===== config.mk =====
export PLATFORM = asap7
export DESIGN_NAME = fp_mul_exp_pipe_flat
export DESIGN_NICKNAME = d
export VERILOG_FILES = /design/src/rtl/fp_mul_exp_pipe_if.sv /design/src/rtl/fp_mul_exp_pipe.sv /design/src/flat_wrapper.sv
export SDC_FILE = /design/constraint.sdc
export NUM_CORES = 1
export LEC_CHECK = 0
export BUFFER_PORTS_ARGS = -buffer_cell BUFx3_ASAP7_75t_R
export CORE_UTILIZATION = 38
export CORNER = TC
export DETAILED_ROUTE_END_ITERATION = 8
export PLACE_DENSITY_LB_ADDON = 0.1
export SLEW_MARGIN = 20
export SYNTH_ARGS = -nofsm -noshare
export SYNTH_HDL_FRONTEND = slang
export SYNTH_SLANG_ARGS = --single-unit
export TNS_END_PERCENT = 50

===== constraint.sdc =====
# times in ps, capacitances in fF
create_clock -name i_clk -period 444 [get_ports i_clk]
set_clock_uncertainty 20 [all_clocks]
set_input_delay 44.4 -clock i_clk [delete_from_list [all_inputs] [get_ports i_clk]]
set_output_delay 44.4 -clock i_clk [all_outputs]
set_load 5 [all_outputs]

===== src/rtl/fp_mul_exp_pipe_if.sv =====
// Handshake, operand, result and sticky-status bundle for the exponent combine stage.
// master drives operations and out_ready; slave is the pipeline stage itself.
interface fp_mul_exp_pipe_if #(
  parameter int unsigned EXP_W = 8
) ();
  logic             in_valid;
  logic             in_ready;
  logic             sign1;
  logic             sign2;
  logic [EXP_W-1:0] exp1;
  logic [EXP_W-1:0] exp2;
  logic             carry;
  logic             out_valid;
  logic             out_ready;
  logic             sign_out;
  logic [EXP_W-1:0] sum_exp;
  logic             ovf;
  logic             unf;
  logic             zero_out;
  logic             clr_flags;
  logic             ovf_sticky;
  logic             unf_sticky;

  modport master (
    output in_valid, sign1, sign2, exp1, exp2, carry, out_ready, clr_flags,
    input  in_ready, out_valid, sign_out, sum_exp, ovf, unf, zero_out, ovf_sticky, unf_sticky
  );

  modport slave (
    input  in_valid, sign1, sign2, exp1, exp2, carry, out_ready, clr_flags,
    output in_ready, out_valid, sign_out, sum_exp, ovf, unf, zero_out, ovf_sticky, unf_sticky
  );
endinterface


===== src/rtl/fp_mul_exp_pipe.sv =====
// Sign/exponent combine stage of the FPU multiplier: bias removal, range classification,
// and a valid/ready register with a one-entry skid buffer plus sticky ovf/unf status.
module fp_mul_exp_pipe #(
  parameter int unsigned EXP_W = 8,
  parameter int unsigned BIAS  = 2**(EXP_W-1)-1,
  parameter int unsigned SAT   = 1
) (
  input  logic             i_clk,
  input  logic             i_rst,
  fp_mul_exp_pipe_if.slave io_bus
);

  localparam int unsigned SumW = EXP_W + 2;
  localparam logic signed [SumW-1:0] BiasS  = SumW'(BIAS);
  localparam logic signed [SumW-1:0] OvfLim = SumW'((2**EXP_W) - 1);

  typedef struct packed {
    logic             sign;
    logic [EXP_W-1:0] exp;
    logic             ovf;
    logic             unf;
    logic             zero;
  } res_t;

  logic signed [SumW-1:0] w_sum;
  res_t                   w_res;

  res_t r_m;
  res_t r_s;
  logic r_m_valid;
  logic r_s_valid;
  logic r_ovf_sticky;
  logic r_unf_sticky;

  res_t w_m_d;
  res_t w_s_d;
  logic w_m_valid_d;
  logic w_s_valid_d;
  logic w_ovf_sticky_d;
  logic w_unf_sticky_d;

  logic w_accept;
  logic w_xfer;
  logic w_m_free;

  // Full-width signed sum so out-of-range results classify correctly before any truncation.
  always_comb begin
    w_sum = $signed({2'b00, io_bus.exp1}) + $signed({2'b00, io_bus.exp2})
          + $signed({{(SumW-1){1'b0}}, io_bus.carry}) - BiasS;
  end

  always_comb begin
    w_res      = '0;
    w_res.sign = io_bus.sign1 ^ io_bus.sign2;
    if ((io_bus.exp1 == '0) || (io_bus.exp2 == '0)) begin
      w_res.zero = 1'b1;
    end else begin
      w_res.ovf = (w_sum >= OvfLim);
      w_res.unf = w_sum[SumW-1] || (w_sum == '0);
      w_res.exp = w_sum[EXP_W-1:0];
      if (SAT != 0) begin
        if (w_res.ovf) begin
          w_res.exp = '1;
        end else if (w_res.unf) begin
          w_res.exp = '0;
        end
      end
    end
  end

  assign w_accept = io_bus.in_valid && !r_s_valid;
  assign w_xfer   = r_m_valid && io_bus.out_ready;
  assign w_m_free = !r_m_valid || io_bus.out_ready;

  // in_ready comes only from r_s_valid, so a skid entry never coexists with an accept.
  always_comb begin
    w_m_d       = r_m;
    w_s_d       = r_s;
    w_m_valid_d = r_m_valid;
    w_s_valid_d = r_s_valid;
    if (w_m_free) begin
      if (r_s_valid) begin
        w_m_d       = r_s;
        w_m_valid_d = 1'b1;
        w_s_valid_d = 1'b0;
      end else begin
        w_m_valid_d = w_accept;
        if (w_accept) begin
          w_m_d = w_res;
        end
      end
    end else if (w_accept) begin
      w_s_d       = w_res;
      w_s_valid_d = 1'b1;
    end
  end

  // A set on the transferring result wins over a same-edge clear.
  always_comb begin
    w_ovf_sticky_d = (io_bus.clr_flags ? 1'b0 : r_ovf_sticky) | (w_xfer & r_m.ovf);
    w_unf_sticky_d = (io_bus.clr_flags ? 1'b0 : r_unf_sticky) | (w_xfer & r_m.unf);
  end

  always_ff @(posedge i_clk) begin
    if (i_rst) begin
      r_m          <= '0;
      r_s          <= '0;
      r_m_valid    <= 1'b0;
      r_s_valid    <= 1'b0;
      r_ovf_sticky <= 1'b0;
      r_unf_sticky <= 1'b0;
    end else begin
      r_m          <= w_m_d;
      r_s          <= w_s_d;
      r_m_valid    <= w_m_valid_d;
      r_s_valid    <= w_s_valid_d;
      r_ovf_sticky <= w_ovf_sticky_d;
      r_unf_sticky <= w_unf_sticky_d;
    end
  end

  assign io_bus.in_ready   = !r_s_valid;
  assign io_bus.out_valid  = r_m_valid;
  assign io_bus.sign_out   = r_m.sign;
  assign io_bus.sum_exp    = r_m.exp;
  assign io_bus.ovf        = r_m.ovf;
  assign io_bus.unf        = r_m.unf;
  assign io_bus.zero_out   = r_m.zero;
  assign io_bus.ovf_sticky = r_ovf_sticky;
  assign io_bus.unf_sticky = r_unf_sticky;

endmodule

===== src/flat_wrapper.sv =====
// flat-port wrapper written by rule: the top's interface ports become plain ports
module fp_mul_exp_pipe_flat 
#(
  parameter int unsigned EXP_W = 8,
  parameter int unsigned BIAS  = 2**(EXP_W-1)-1,
  parameter int unsigned SAT   = 1
)
  (i_clk, i_rst, io_bus_in_valid, io_bus_sign1, io_bus_sign2, io_bus_exp1, io_bus_exp2, io_bus_carry, io_bus_out_ready, io_bus_clr_flags, io_bus_in_ready, io_bus_out_valid, io_bus_sign_out, io_bus_sum_exp, io_bus_ovf, io_bus_unf, io_bus_zero_out, io_bus_ovf_sticky, io_bus_unf_sticky);
  fp_mul_exp_pipe_if #(.EXP_W(EXP_W)) io_bus_i ();
  input  logic i_clk;
  input  logic i_rst;
  input wire logic [$bits(io_bus_i.in_valid)-1:0] io_bus_in_valid;
  input wire logic [$bits(io_bus_i.sign1)-1:0] io_bus_sign1;
  input wire logic [$bits(io_bus_i.sign2)-1:0] io_bus_sign2;
  input wire logic [$bits(io_bus_i.exp1)-1:0] io_bus_exp1;
  input wire logic [$bits(io_bus_i.exp2)-1:0] io_bus_exp2;
  input wire logic [$bits(io_bus_i.carry)-1:0] io_bus_carry;
  input wire logic [$bits(io_bus_i.out_ready)-1:0] io_bus_out_ready;
  input wire logic [$bits(io_bus_i.clr_flags)-1:0] io_bus_clr_flags;
  output wire logic [$bits(io_bus_i.in_ready)-1:0] io_bus_in_ready;
  output wire logic [$bits(io_bus_i.out_valid)-1:0] io_bus_out_valid;
  output wire logic [$bits(io_bus_i.sign_out)-1:0] io_bus_sign_out;
  output wire logic [$bits(io_bus_i.sum_exp)-1:0] io_bus_sum_exp;
  output wire logic [$bits(io_bus_i.ovf)-1:0] io_bus_ovf;
  output wire logic [$bits(io_bus_i.unf)-1:0] io_bus_unf;
  output wire logic [$bits(io_bus_i.zero_out)-1:0] io_bus_zero_out;
  output wire logic [$bits(io_bus_i.ovf_sticky)-1:0] io_bus_ovf_sticky;
  output wire logic [$bits(io_bus_i.unf_sticky)-1:0] io_bus_unf_sticky;
  assign io_bus_i.in_valid = io_bus_in_valid;
  assign io_bus_i.sign1 = io_bus_sign1;
  assign io_bus_i.sign2 = io_bus_sign2;
  assign io_bus_i.exp1 = io_bus_exp1;
  assign io_bus_i.exp2 = io_bus_exp2;
  assign io_bus_i.carry = io_bus_carry;
  assign io_bus_i.out_ready = io_bus_out_ready;
  assign io_bus_i.clr_flags = io_bus_clr_flags;
  assign io_bus_in_ready = io_bus_i.in_ready;
  assign io_bus_out_valid = io_bus_i.out_valid;
  assign io_bus_sign_out = io_bus_i.sign_out;
  assign io_bus_sum_exp = io_bus_i.sum_exp;
  assign io_bus_ovf = io_bus_i.ovf;
  assign io_bus_unf = io_bus_i.unf;
  assign io_bus_zero_out = io_bus_i.zero_out;
  assign io_bus_ovf_sticky = io_bus_i.ovf_sticky;
  assign io_bus_unf_sticky = io_bus_i.unf_sticky;
  fp_mul_exp_pipe #(.EXP_W(EXP_W), .BIAS(BIAS), .SAT(SAT)) u_core (.i_clk(i_clk), .i_rst(i_rst), .io_bus(io_bus_i));
endmodule

==> impl_results.md, run 1 <==
- R2R cell count: 6
- Worst VDD drop: ~1.4 mV
- Die Y: approximately 11 um
- Full die area: between 100 and 150 um2
- DRT Wirelength: between 600 and 700 um
- First-pass GRT wire length: 1.03 mm
- Critical Path Most Common Cell: OA211x2
- CP required: 465 ps
- Io pins: 40
- Max cap viols: 0
- Setup slack, reg-to-reg: 151 ps
- Mapped Cells: between 200 and 250
- Class of the worst hold path: input port to flip-flop
- Via count: ~2400
- Critical Path Max Stage Delay: between 40 and 50 ps
- DR pass1 iterations: 2
- RSZ-0062 raised after global routing: false
- Tmin final: ~380 ps
- Crit share post-route: between 80% and 90%
- Bufs and invs on worst path: 2
- Final Hold Viols: 0
- DRC marker count from the first detailed-route iteration: 41
- Clock Pin Slew Worst Setup and Hold Paths: between 50 and 60 ps
- Async SR Flop Fraction: 0%
- Worst slew margin: a little over half
- Clock Tree Root: BUFx2
- Clock Sinks: 28
- Gr usage total: between 6 and 7%
- Synthesis-to-finish area growth: 16.2%
- Die W: about 11 um
- CTS tree: done
- Leak Pwr: 30.6 nW
- P per Cell Area: 5850 nW/um2
- Setup TNS: 0 ps
- Design area: roughly 37 um2
- RR Startpoint: u_core.io_bus.out_valid
- Placement Cell Area: 36.6 um2
- Clock latency on the worst-skew pair: about 55 ps
- Syn_area_per_cell: ~0.13 um2
- Critical Path Source: io_bus_exp2[0]
- Placer Congestion: 0.531
- # setup viols final: 0
- Layout Cells excl Fill: 352
- Sequential share of the synthesized area: 25.6%
- WL/cell: around 1.8 um
- Slew @ Worst Pin: about 150 ps
- TritonCTS Buffers: 3
- Hold WS: ~2.3 ps
- Hpwl dp: ~490 um
- RR Endpoint: u_core.io_bus.sum_exp[6]
- Via-per-instance ratio: 6.72
- Slowest CP cell: OR4x1
- Pins Over Slew Limit: 0
- Grt total ovfl: 0
- Status: completed
- Yosys cell types: 35
- Crit path depth: 11
- Drc violations: 0
- Crit path to: u_core.io_bus.sum_exp[3]
- Worst-path fanout max: 9
- Placed Cells: 345
- Crit path arrival time: around 400 ps
- Worst setup EP type: flip-flop
- Antenna cells: 0
- Port-buffer cells: 39
- CTS Buffer Depth: 2
- Hold Path Cell Cnt: 4
- H-tree levels: 1
- Setup bufs post-CTS: 0
- Floorplan core area: 81.3 um2
- Sequence of cells on the critical path: BUFx3, AND2x2, FAx1, INVx1, MAJx2, OA211x2, OR5x1, OR4x1, OAI21x1, OA211x2, OA31x2
- FP Rows: 33
- Post-DRT Antenna Nets: 0
- Total power: around 0.00022 W
- Number of global-route vias before repair: between 2000 and 2500
- Synth warn: 1
- Initial Util: 39.3%
- Largest net degree at the start of global routing: 24
- Ratio of cells with drive above 1 in the final layout: roughly 51%
- Cts hold-fix bufs: 3
- Syn_nets: 274
- Cell Area, Synth: between 30 and 40 um2
- CP Launch Type: input port
- Synth Flop Type: DFFHQNx1
- Crit-path leading delay family: compound AO/OA/AOI/OAI gates
- Yosys reg bits: 28
- Resize count post-CTS: 0
- Setup CP Type: input port to flip-flop
- Nets: 312
- Maximum clock frequency: between 2 and 3 GHz
kinds of logic after synthesis:
group	count (synthesis)	share of synthesized area, %
flip-flops	28	25.6
buffers and inverters	45	7.71
AND/OR/NAND/NOR	66	19.4
AO/OA/AOI/OAI	89	37.0
XOR/XNOR	17	8.53
adder cells (fa/ha/maj)	4	1.87
Yosys cell counts (9+ instances only):
cell / n / area share (%)
OA21x2: 18 / 5.8
AND2x2: 10 / 2.7
NAND2x1: 9 / 2.5
OA211x2: 22 / 8.0
XNOR2x2: 10 / 5.0
INVx1: 31 / 4.2
AO21x1: 13 / 3.6
NOR2x1: 9 / 2.5
BUFx2: 12 / 2.7
DFFHQNx1: 28 / 26
OA31x2: 15 / 10
OR3x1: 11 / 3.0
tightest hold or removal path: stages:
cell and delay [ps]:
BUFx3 14, INVx1 11, NAND2x1 12, AND3x1 18
metal layers:
layer | vias up | wire length (um) | global-route usage (%)
M7 | - | 0 | 0
M6 | 0 | 0 | 0
M5 | 0 | 19 | 1.89
M4 | 17 | 46 | 1.69
M3 | 97 | 288 | 11.8
M2 | 1283 | 276 | 15.1
M1 | 967 | - | -
layout make-up:
class / instances / area [um2]
clock buffers: 3 / 0.219
repair buffers: 47 / 4.07
inverters: 31 / 1.36
well taps: 66 / 1.92
multi-input cells: 176 / 21.3
flip-flops and latches: 28 / 8.16
fillers: 448 / 44.2
clock inverters: 1 / 0.0729
per-stage QoR:
step,util [%],worst slack [ps]
global placement,45.0,7.77
CTS,45.7,67.9
detailed placement,45.0,5.66
floorplan,-,30.6
finish,45.7,67.5
global route,45.7,55.9
power by group:
group	switching, W	leakage (nW)	internal, W	total, W
clock network	0.0000235	0.281	0.00000806	0.0000316
logic	0.0000509	24.1	0.0000504	0.000101
registers	0.00000209	6.25	0.0000820	0.0000841
how the worst min path moves through the flow:
stage | start | end
after CTS | io_bus_in_valid | u_core.r_s_valid
after detailed placement | u_core.io_bus.sign_out | u_core.io_bus.sign_out
after global routing | io_bus_in_valid | u_core.r_s_valid
after floorplan | u_core.io_bus.sign_out | u_core.io_bus.sign_out
after global placement | u_core.io_bus.sign_out | u_core.io_bus.sign_out
final | io_bus_in_valid | u_core.r_s_valid
sequential cells by signal, summed over array words and instances, names as in the netlist:
register,flops
u_core.io_bus.ovf_sticky,1
u_core.io_bus.unf,1
u_core.io_bus.out_valid,1
u_core.r_s_valid,1
u_core.io_bus.sign_out,1
u_core.r_s,12
u_core.io_bus.sum_exp,8
u_core.io_bus.unf_sticky,1
u_core.io_bus.ovf,1
u_core.io_bus.zero_out,1
layout by cell type (no fill, tap or decap), types with 4 or more instances in the layout:
cell and count:
AND2x2 10, AND3x1 7, AO21x1 13, AOI21x1 4, BUFx2 6, BUFx3 44, DFFHQNx1 28, INVx1 31
NAND2x1 9, NOR2x1 9, OA211x2 22, OA21x2 18, OA31x2 15, OR2x2 7, OR3x1 11, OR4x1 7
XNOR2x2 10, XOR2x2 7
Power figures use the tool's default switching activity.
==> inputs of run 2 (changes only) <==
Clock period 444 ps to 320 ps, I/O delays scaled along.
==> run 2 against run 1 <==
The flow now finishes with violations (negative setup slack); total power is 53% higher; critical endpoint is now u_core.io_bus.sum_exp[0]; largest cell class unchanged; clock-buffer cell count stayed put; global-route usage is 0.32 points higher.
==> impl_results.md, run 2 (same netlist as run 1, synthesis figures left out) <==
- Sequence of cells on the critical path: BUFx12f, AND2x4, FAx1, INVx1, MAJx2, OA211x2, OR5x1, OR4x1, OAI21x1, OA211x2, OA31x2
- Int Power: 0.000219 W (+56%)
- First-pass GRT wire length: 1.08 mm (+4.8%)
- # setup viols final: 18 (+18)
- Setup CP Type: input port to flip-flop
- Clock Tree Root: BUFx2
- Class of the worst hold path: input port to flip-flop
- Initial Util: 39.3% (unchanged)
- Die W: 11.2 um (unchanged)
- Hold Path Cell Cnt: 5 (+1)
- M2 usage: 14.4% (-0.63 points)
- Via-per-instance ratio: 6.32 (-5.9%)
- Slew @ Worst Pin: 145 ps (-1.81 ps)
- Clock Pin Slew Worst Setup and Hold Paths: 54 ps (about the same)
- Comb power frac: 51.2% (+4.5 points)
- RR Endpoint: u_core.r_s[1]
- CP required: 342 ps (-122 ps)
- P per Cell Area: 7850 nW/um2 (+34%)
- DR pass1 iterations: 3 (+1)
- GR Layer Usage M4: 1.82% (+0.13 points)
- Violated checks: negative setup slack
- Sw Share: 34.0% (-1.3 points)
- CTS Buffer Depth: 2 (unchanged)
- Routed wl M3: 329 um (+14%)
- Antenna cells: 0 (unchanged)
- Full die area: 125 um2 (unchanged)
- Ratio of cells with drive above 1 in the final layout: 58.8% (+7.8 points)
- DRT Wirelength: 660 um (+4.6%)
- TritonCTS Buffers: 3 (unchanged)
- Gr usage total: 6.58% (+0.32 points)
- DRC marker count from the first detailed-route iteration: 41 (unchanged)
- CTS tree: done
- Worst slew margin: 54.6% (+0.57 points)
- Via count: 2566 (+8.5%)
- Setup slack, reg-to-reg: 34 ps (-117 ps)
- Leak Pwr: 37.8 nW (+23%)
- Floorplan core area: 81.3 um2 (unchanged)
- Drc violations: 0 (unchanged)
- Slowest CP cell: OR5x1
- Largest reg by FF count: u_core.r_s
- Status: complete, but fails checks
- Pins Over Slew Limit: 0 (unchanged)
- Max cap viols: 0 (unchanged)
- M2 WL: 273 um (-1.1%)
- Seq pwr share: 35.2% (-3.6 points)
- Most frequent cells in the layout: BUFx3, INVx1, DFFHQNx1
- Number of global-route vias before repair: 2374 (+7.5%)
- Max reg flops: 12 (unchanged)
- Maximum clock frequency: 2.91 GHz
- Switching pwr: 0.000113 W (+48%)
- Endpoint, Worst Hold: u_core.io_bus.ovf_sticky
- R2R cell count: 4 (-2)
- M4 Wirelength: 41 um (-11%)
- Clock Sinks: 28 (unchanged)
- FF+latch area: 8.16 um2 (unchanged)
- Final Hold Viols: 0 (unchanged)
- Post-DRT Antenna Nets: 0 (unchanged)
- H-tree levels: 1 (unchanged)
- Placer Congestion: 0.520 (-2.0%)
- Tmin final: roughly 340 ps
- Io pins: 40 (unchanged)
- Total of fill cells in the finished design: 466 (+4.0%)
- RSZ-0062 raised after global routing: true
- Crit share post-route: 108%
- Nets: 366 (+17%)
- Worst VDD drop: 2.27 mV (+57%)
- Worst setup EP type: flip-flop
- Critical Path Most Common Cell: OA211x2
- Multi-input logic area: 21.4 um2 (+0.27%)
- FP Rows: 33 (unchanged)
- M3 global-route usage: 13.9% (+2.1 points)
- Grt total ovfl: 0 (unchanged)
- Crit path arrival time: 366 ps (-31 ps)
- Most common cell after layout, fill and taps aside: BUFx3
- WL/cell: 1.63 um (-9.3%)
- Busiest grt layer: M2
- Clock latency on the worst-skew pair: 55 ps (about the same)
- Port-buffer cells: 39 (unchanged)
- Core Util, Final: 52.0% (+6.4 points)
- Setup TNS: -353 ps (-353 ps)
- Clock power share: 13.6% (-0.9 points)
- Hold_sp: io_bus_clr_flags
- Largest net degree at the start of global routing: 24 (unchanged)
- Die Y: 11.2 um (unchanged)
- RR Startpoint: u_core.r_s_valid
- Worst-path fanout max: 8 (-1)
- Synthesis-to-finish area growth: 32.5%
- Slack of the critical path: -24.1 ps (-91.6 ps)
- Critical Path Max Stage Delay: 49 ps (+2 ps)
- CP Launch Type: input port
- Hpwl dp: 528 um (+8.2%)
run 2: metal layers:
layer	share of wire, %	up-vias
M7	0	-
M3	50	96
M2	41	1378
M6	0	0
M1	-	1075
M4	6.2	17
M5	2.3	0
run 2: cell type report:
| cell class | count | area share (%) |
|---|---|---|
| multi-input cells | 176 | 50.5 |
| repair buffers | 101 | 21.7 |
| flip-flops and latches | 28 | 19.3 |
| well taps | 66 | 4.55 |
| inverters | 31 | 3.20 |
| clock buffers | 3 | 0.517 |
| clock inverters | 1 | 0.172 |
run 2: repair_timing:
item | CTS | global route
hold buffers | 7 | 0
resized for setup | 7 | 0
setup endpoints to repair | 18 | 19
pin swaps | 15 | 9
setup buffers | 2 | 0
hold endpoints to repair | 10 | 0
run 2: worst max-delay path by stage:
stage                         from                        to  slack, ps  cells past startpoint
finish              io_bus_exp1[0]  u_core.io_bus.sum_exp[0]        -24                     11
global placement    io_bus_exp2[0]             u_core.r_s[3]        -93                     11
CTS                 io_bus_exp1[0]             u_core.r_s[9]        -26                     11
floorplan           io_bus_exp1[0]  u_core.io_bus.sum_exp[1]        -71                      9
global route        io_bus_exp1[0]             u_core.r_s[9]        -31                     11
detailed placement  io_bus_exp2[0]  u_core.io_bus.sum_exp[3]        -97                     11
run 2: power groups by stage:
| stage | clock network [W] | registers [W] | logic (W) |
|---|---|---|---|
| global placement | 0 | 0.000122 | 0.000167 |
| CTS | 0.0000451 | 0.000117 | 0.000171 |
| detailed placement | 0 | 0.000122 | 0.000167 |
| global route | 0.0000481 | 0.000117 | 0.000178 |
| finish | 0.0000451 | 0.000117 | 0.000170 |
| floorplan | 0 | 0.000121 | 0.000114 |
run 2: metrics by stage:
step / std cells / total power, W / cell area (um2) / hold slack (ps) / setup WS (ps)
floorplan: 249 / 0.000235 / 32.1 / 34.6 / -71.5
global placement: 393 / 0.000289 / 40.9 / 34.2 / -92.6
detailed placement: 393 / 0.000289 / 40.9 / 34.9 / -96.5
CTS: 406 / 0.000334 / 42.3 / 3.10 / -26.0
global route: 406 / 0.000343 / 42.3 / 4.21 / -31.3
finish: 406 / 0.000332 / 42.3 / 3.36 / -24.1
run 2: critical path, delay by kind of cell:
kind / cells / cell delay, ps
AOI/OAI and AO/OA: 4 / 136
adders and majority gates: 2 / 56
and+or+nand+nor: 3 / 110
buffers and inverters: 2 / 31
==> inputs of run 3 (changes only) <==
Settings changed: BUFFER_PORTS_ARGS -buffer_cell BUFx3_ASAP7_75t_R to not set, DONT_BUFFER_PORTS set to 1.
==> run 3 against run 2 <==
The flow still finishes with violations (negative setup slack); clock-buffer cell count is the same; wire length shrank 1.1%; combinational power shrank 14%; setup slack gained 21 ps; utilization shrank 5.3 points; critical path depth shrank 1; register-to-register slack gained 2 ps; sequential share of layout area grew 2.2 points; sequential power is essentially flat; flip-flop and latch count is the same; critical path type unchanged; largest power group unchanged.
==> impl_results.md, run 3 (same netlist as run 1, synthesis figures left out) <==
- Status: complete, but fails checks
- Violated checks: negative setup slack
- Max cap viols: 0 (unchanged)
- Worst slew margin: 54.1% (-0.49 points)
- P per Cell Area: 8120 nW/um2 (+3.4%)
- Worst VDD drop: 2.02 mV (-11%)
- RSZ-0062 raised after global routing: true
- M2 usage: 14.3% (-0.13 points)
- Crit path arrival time: 345 ps (-21 ps)
- Slowest CP cell: OR5x1
- Largest net degree at the start of global routing: 24 (unchanged)
- Port-buffer cells: 0 (-100%)
- Grt total ovfl: 0 (unchanged)
- Critical Path Source: io_bus_exp2[0]
- CP Launch Type: input port
- Drc violations: 0 (unchanged)
- Most frequent cells in the layout: BUFx3, INVx1, DFFHQNx1
- Tmin final: 323 ps (-21.0 ps)
- H-tree levels: 1 (unchanged)
- GR Layer Usage M4: 2.05% (+0.23 points)
- Slew @ Worst Pin: 147 ps (+1.55 ps)
- Maximum clock frequency: 3.10 GHz (+6.5%)
- Gr usage total: 6.41% (-0.17 points)
- Resize count post-CTS: 0 (-7)
- Critical Path Max Stage Delay: 47 ps (-3 ps)
- First-pass GRT wire length: 1.05 mm (-2.3%)
- Number of global-route vias before repair: 2216 (-6.7%)
- # setup viols final: 13 (-5)
- WL/cell: 1.80 um (+11%)
- Pins Over Slew Limit: 0 (unchanged)
- Hpwl dp: 505 um (-4.3%)
- Worst-path fanout max: 8 (unchanged)
- Die W: 11.2 um (unchanged)
- Leak Pwr: 31.6 nW (-16%)
- Clock latency on the worst-skew pair: 55 ps (about the same)
- Synthesis-to-finish area growth: 19.0%
- Floorplan core area: 81.3 um2 (unchanged)
- M3 global-route usage: 12.9% (-1.0 points)
- Setup slack, reg-to-reg: 36 ps (+2 ps)
- Critical Path Most Common Cell: OA211x2
- Initial Util: 39.3% (unchanged)
- Class of the worst hold path: input port to flip-flop
- Via-per-instance ratio: 6.62 (+4.7%)
- Crit path to: u_core.io_bus.sum_exp[1]
- Worst setup EP type: flip-flop
- Io pins: 40 (unchanged)
- Full die area: 125 um2 (unchanged)
- Nets: 323 (-12%)
- DRC marker count from the first detailed-route iteration: 52 (+27%)
- Clock Pin Slew Worst Setup and Hold Paths: 53 ps (-2 ps)
- Setup CP Type: input port to flip-flop
- RR Endpoint: u_core.io_bus.sum_exp[5]
- Slack of the critical path: -3.06 ps (+21.0 ps)
- Largest reg by FF count: u_core.r_s
- Max reg flops: 12 (unchanged)
- Via count: 2402 (-6.4%)
- R2R cell count: 4 (unchanged)
- RR Startpoint: u_core.r_s_valid
- Post-DRT Antenna Nets: 0 (unchanged)
- Die Y: 11.2 um (unchanged)
- DR pass1 iterations: 3 (unchanged)
- Antenna cells: 0 (unchanged)
- Placement Cell Area: 36.4 um2 (-11%)
- Design area: 38.0 um2 (-10%)
- Placer Congestion: 0.564 (+8.4%)
- Clock Sinks: 28 (unchanged)
- Total power: 0.000309 W (-7.1%)
- Sequence of cells on the critical path: AND2x4, FAx1, INVx1, MAJx2, OA211x2, OR5x1, OR4x1, OAI21x1, OA211x2, OA31x2
- DRT Wirelength: 653 um (-1.1%)
- Bufs and invs on worst path: 1 (-1)
- CTS tree: done
- Crit path depth: 10 (-1)
- Busiest grt layer: M2
- Ratio of cells with drive above 1 in the final layout: 52.9% (-6.0 points)
- TritonCTS Buffers: 3 (unchanged)
- Crit share post-route: 101% (-6.6 points)
- CP required: 342 ps (about the same)
- Crit-path leading delay family: compound AO/OA/AOI/OAI gates
- CTS Buffer Depth: 2 (unchanged)
- Most common cell after layout, fill and taps aside: BUFx3
- Clock Tree Root: BUFx2
- FP Rows: 33 (unchanged)
- Final Hold Viols: 0 (unchanged)
## run 3: how the worst min path moves through the flow
stage / startpoint / endpoint / depth (start not counted)
floorplan: i_rst / u_core.r_s[1] / 2
global placement: i_rst / u_core.r_s[1] / 1
CTS: io_bus_out_ready / u_core.r_s[1] / 3
detailed placement: i_rst / u_core.r_s[1] / 1
finish: io_bus_out_ready / u_core.io_bus.ovf / 3
global route: io_bus_out_ready / u_core.r_s[1] / 3
## run 3: timing repair
action,4_1_cts,5_1_grt
setup buffers,2,0
hold buffers,16,0
endpoints found under the setup margin,14,14
hold endpoints to repair,12,0
pin swaps,12,4
## run 3: cell type report
| type | instances | area [um2] |
|---|---|---|
| fillers | 407 | 43.3 |
| repair buffers | 58 | 4.90 |
| multi-input cells | 176 | 21.4 |
| flip-flops and latches | 28 | 8.16 |
| clock buffers | 3 | 0.219 |
| clock inverters | 1 | 0.0729 |
| inverters | 31 | 1.36 |
| well taps | 66 | 1.92 |
## run 3: where the power goes
part            total, W  internal [W]  switching (W)
Sequential      0.000117      0.000114     0.00000320
Clock          0.0000446     0.0000112      0.0000334
Combinational   0.000147     0.0000786      0.0000683
Total           0.000309      0.000204       0.000105
## run 3: metrics by stage
| step | instances | setup TNS [ps] | util (%) | hold slack (ps) | worst slack (ps) |
|---|---|---|---|---|---|
| after floorplan | 249 | -1231 | - | 34.6 | -71.5 |
| after global placement | 341 | -1269 | 44.7 | 8.51 | -71.7 |
| after detailed placement | 341 | -1282 | 44.7 | 8.57 | -71.9 |
| after CTS | 363 | -45.8 | 46.7 | 1.03 | -4.32 |
| after global routing | 363 | -169 | 46.7 | 1.36 | -12.8 |
| final | 363 | -30.8 | 46.7 | 3.69 | -3.06 |
## run 3: per-layer routing
layer,vias up,routed length (um)
M7,-,0
M6,0,0
M5,0,19
M4,21,44
M3,75,307
M2,1317,281
M1,989,-
## run 3: worst register-to-register path, stage delays in order (launching register included)
cell and delay, ps:
DFFHQNx1 96, NAND2x1 39, OA21x2 51, OA211x2 37
OA31x2 28
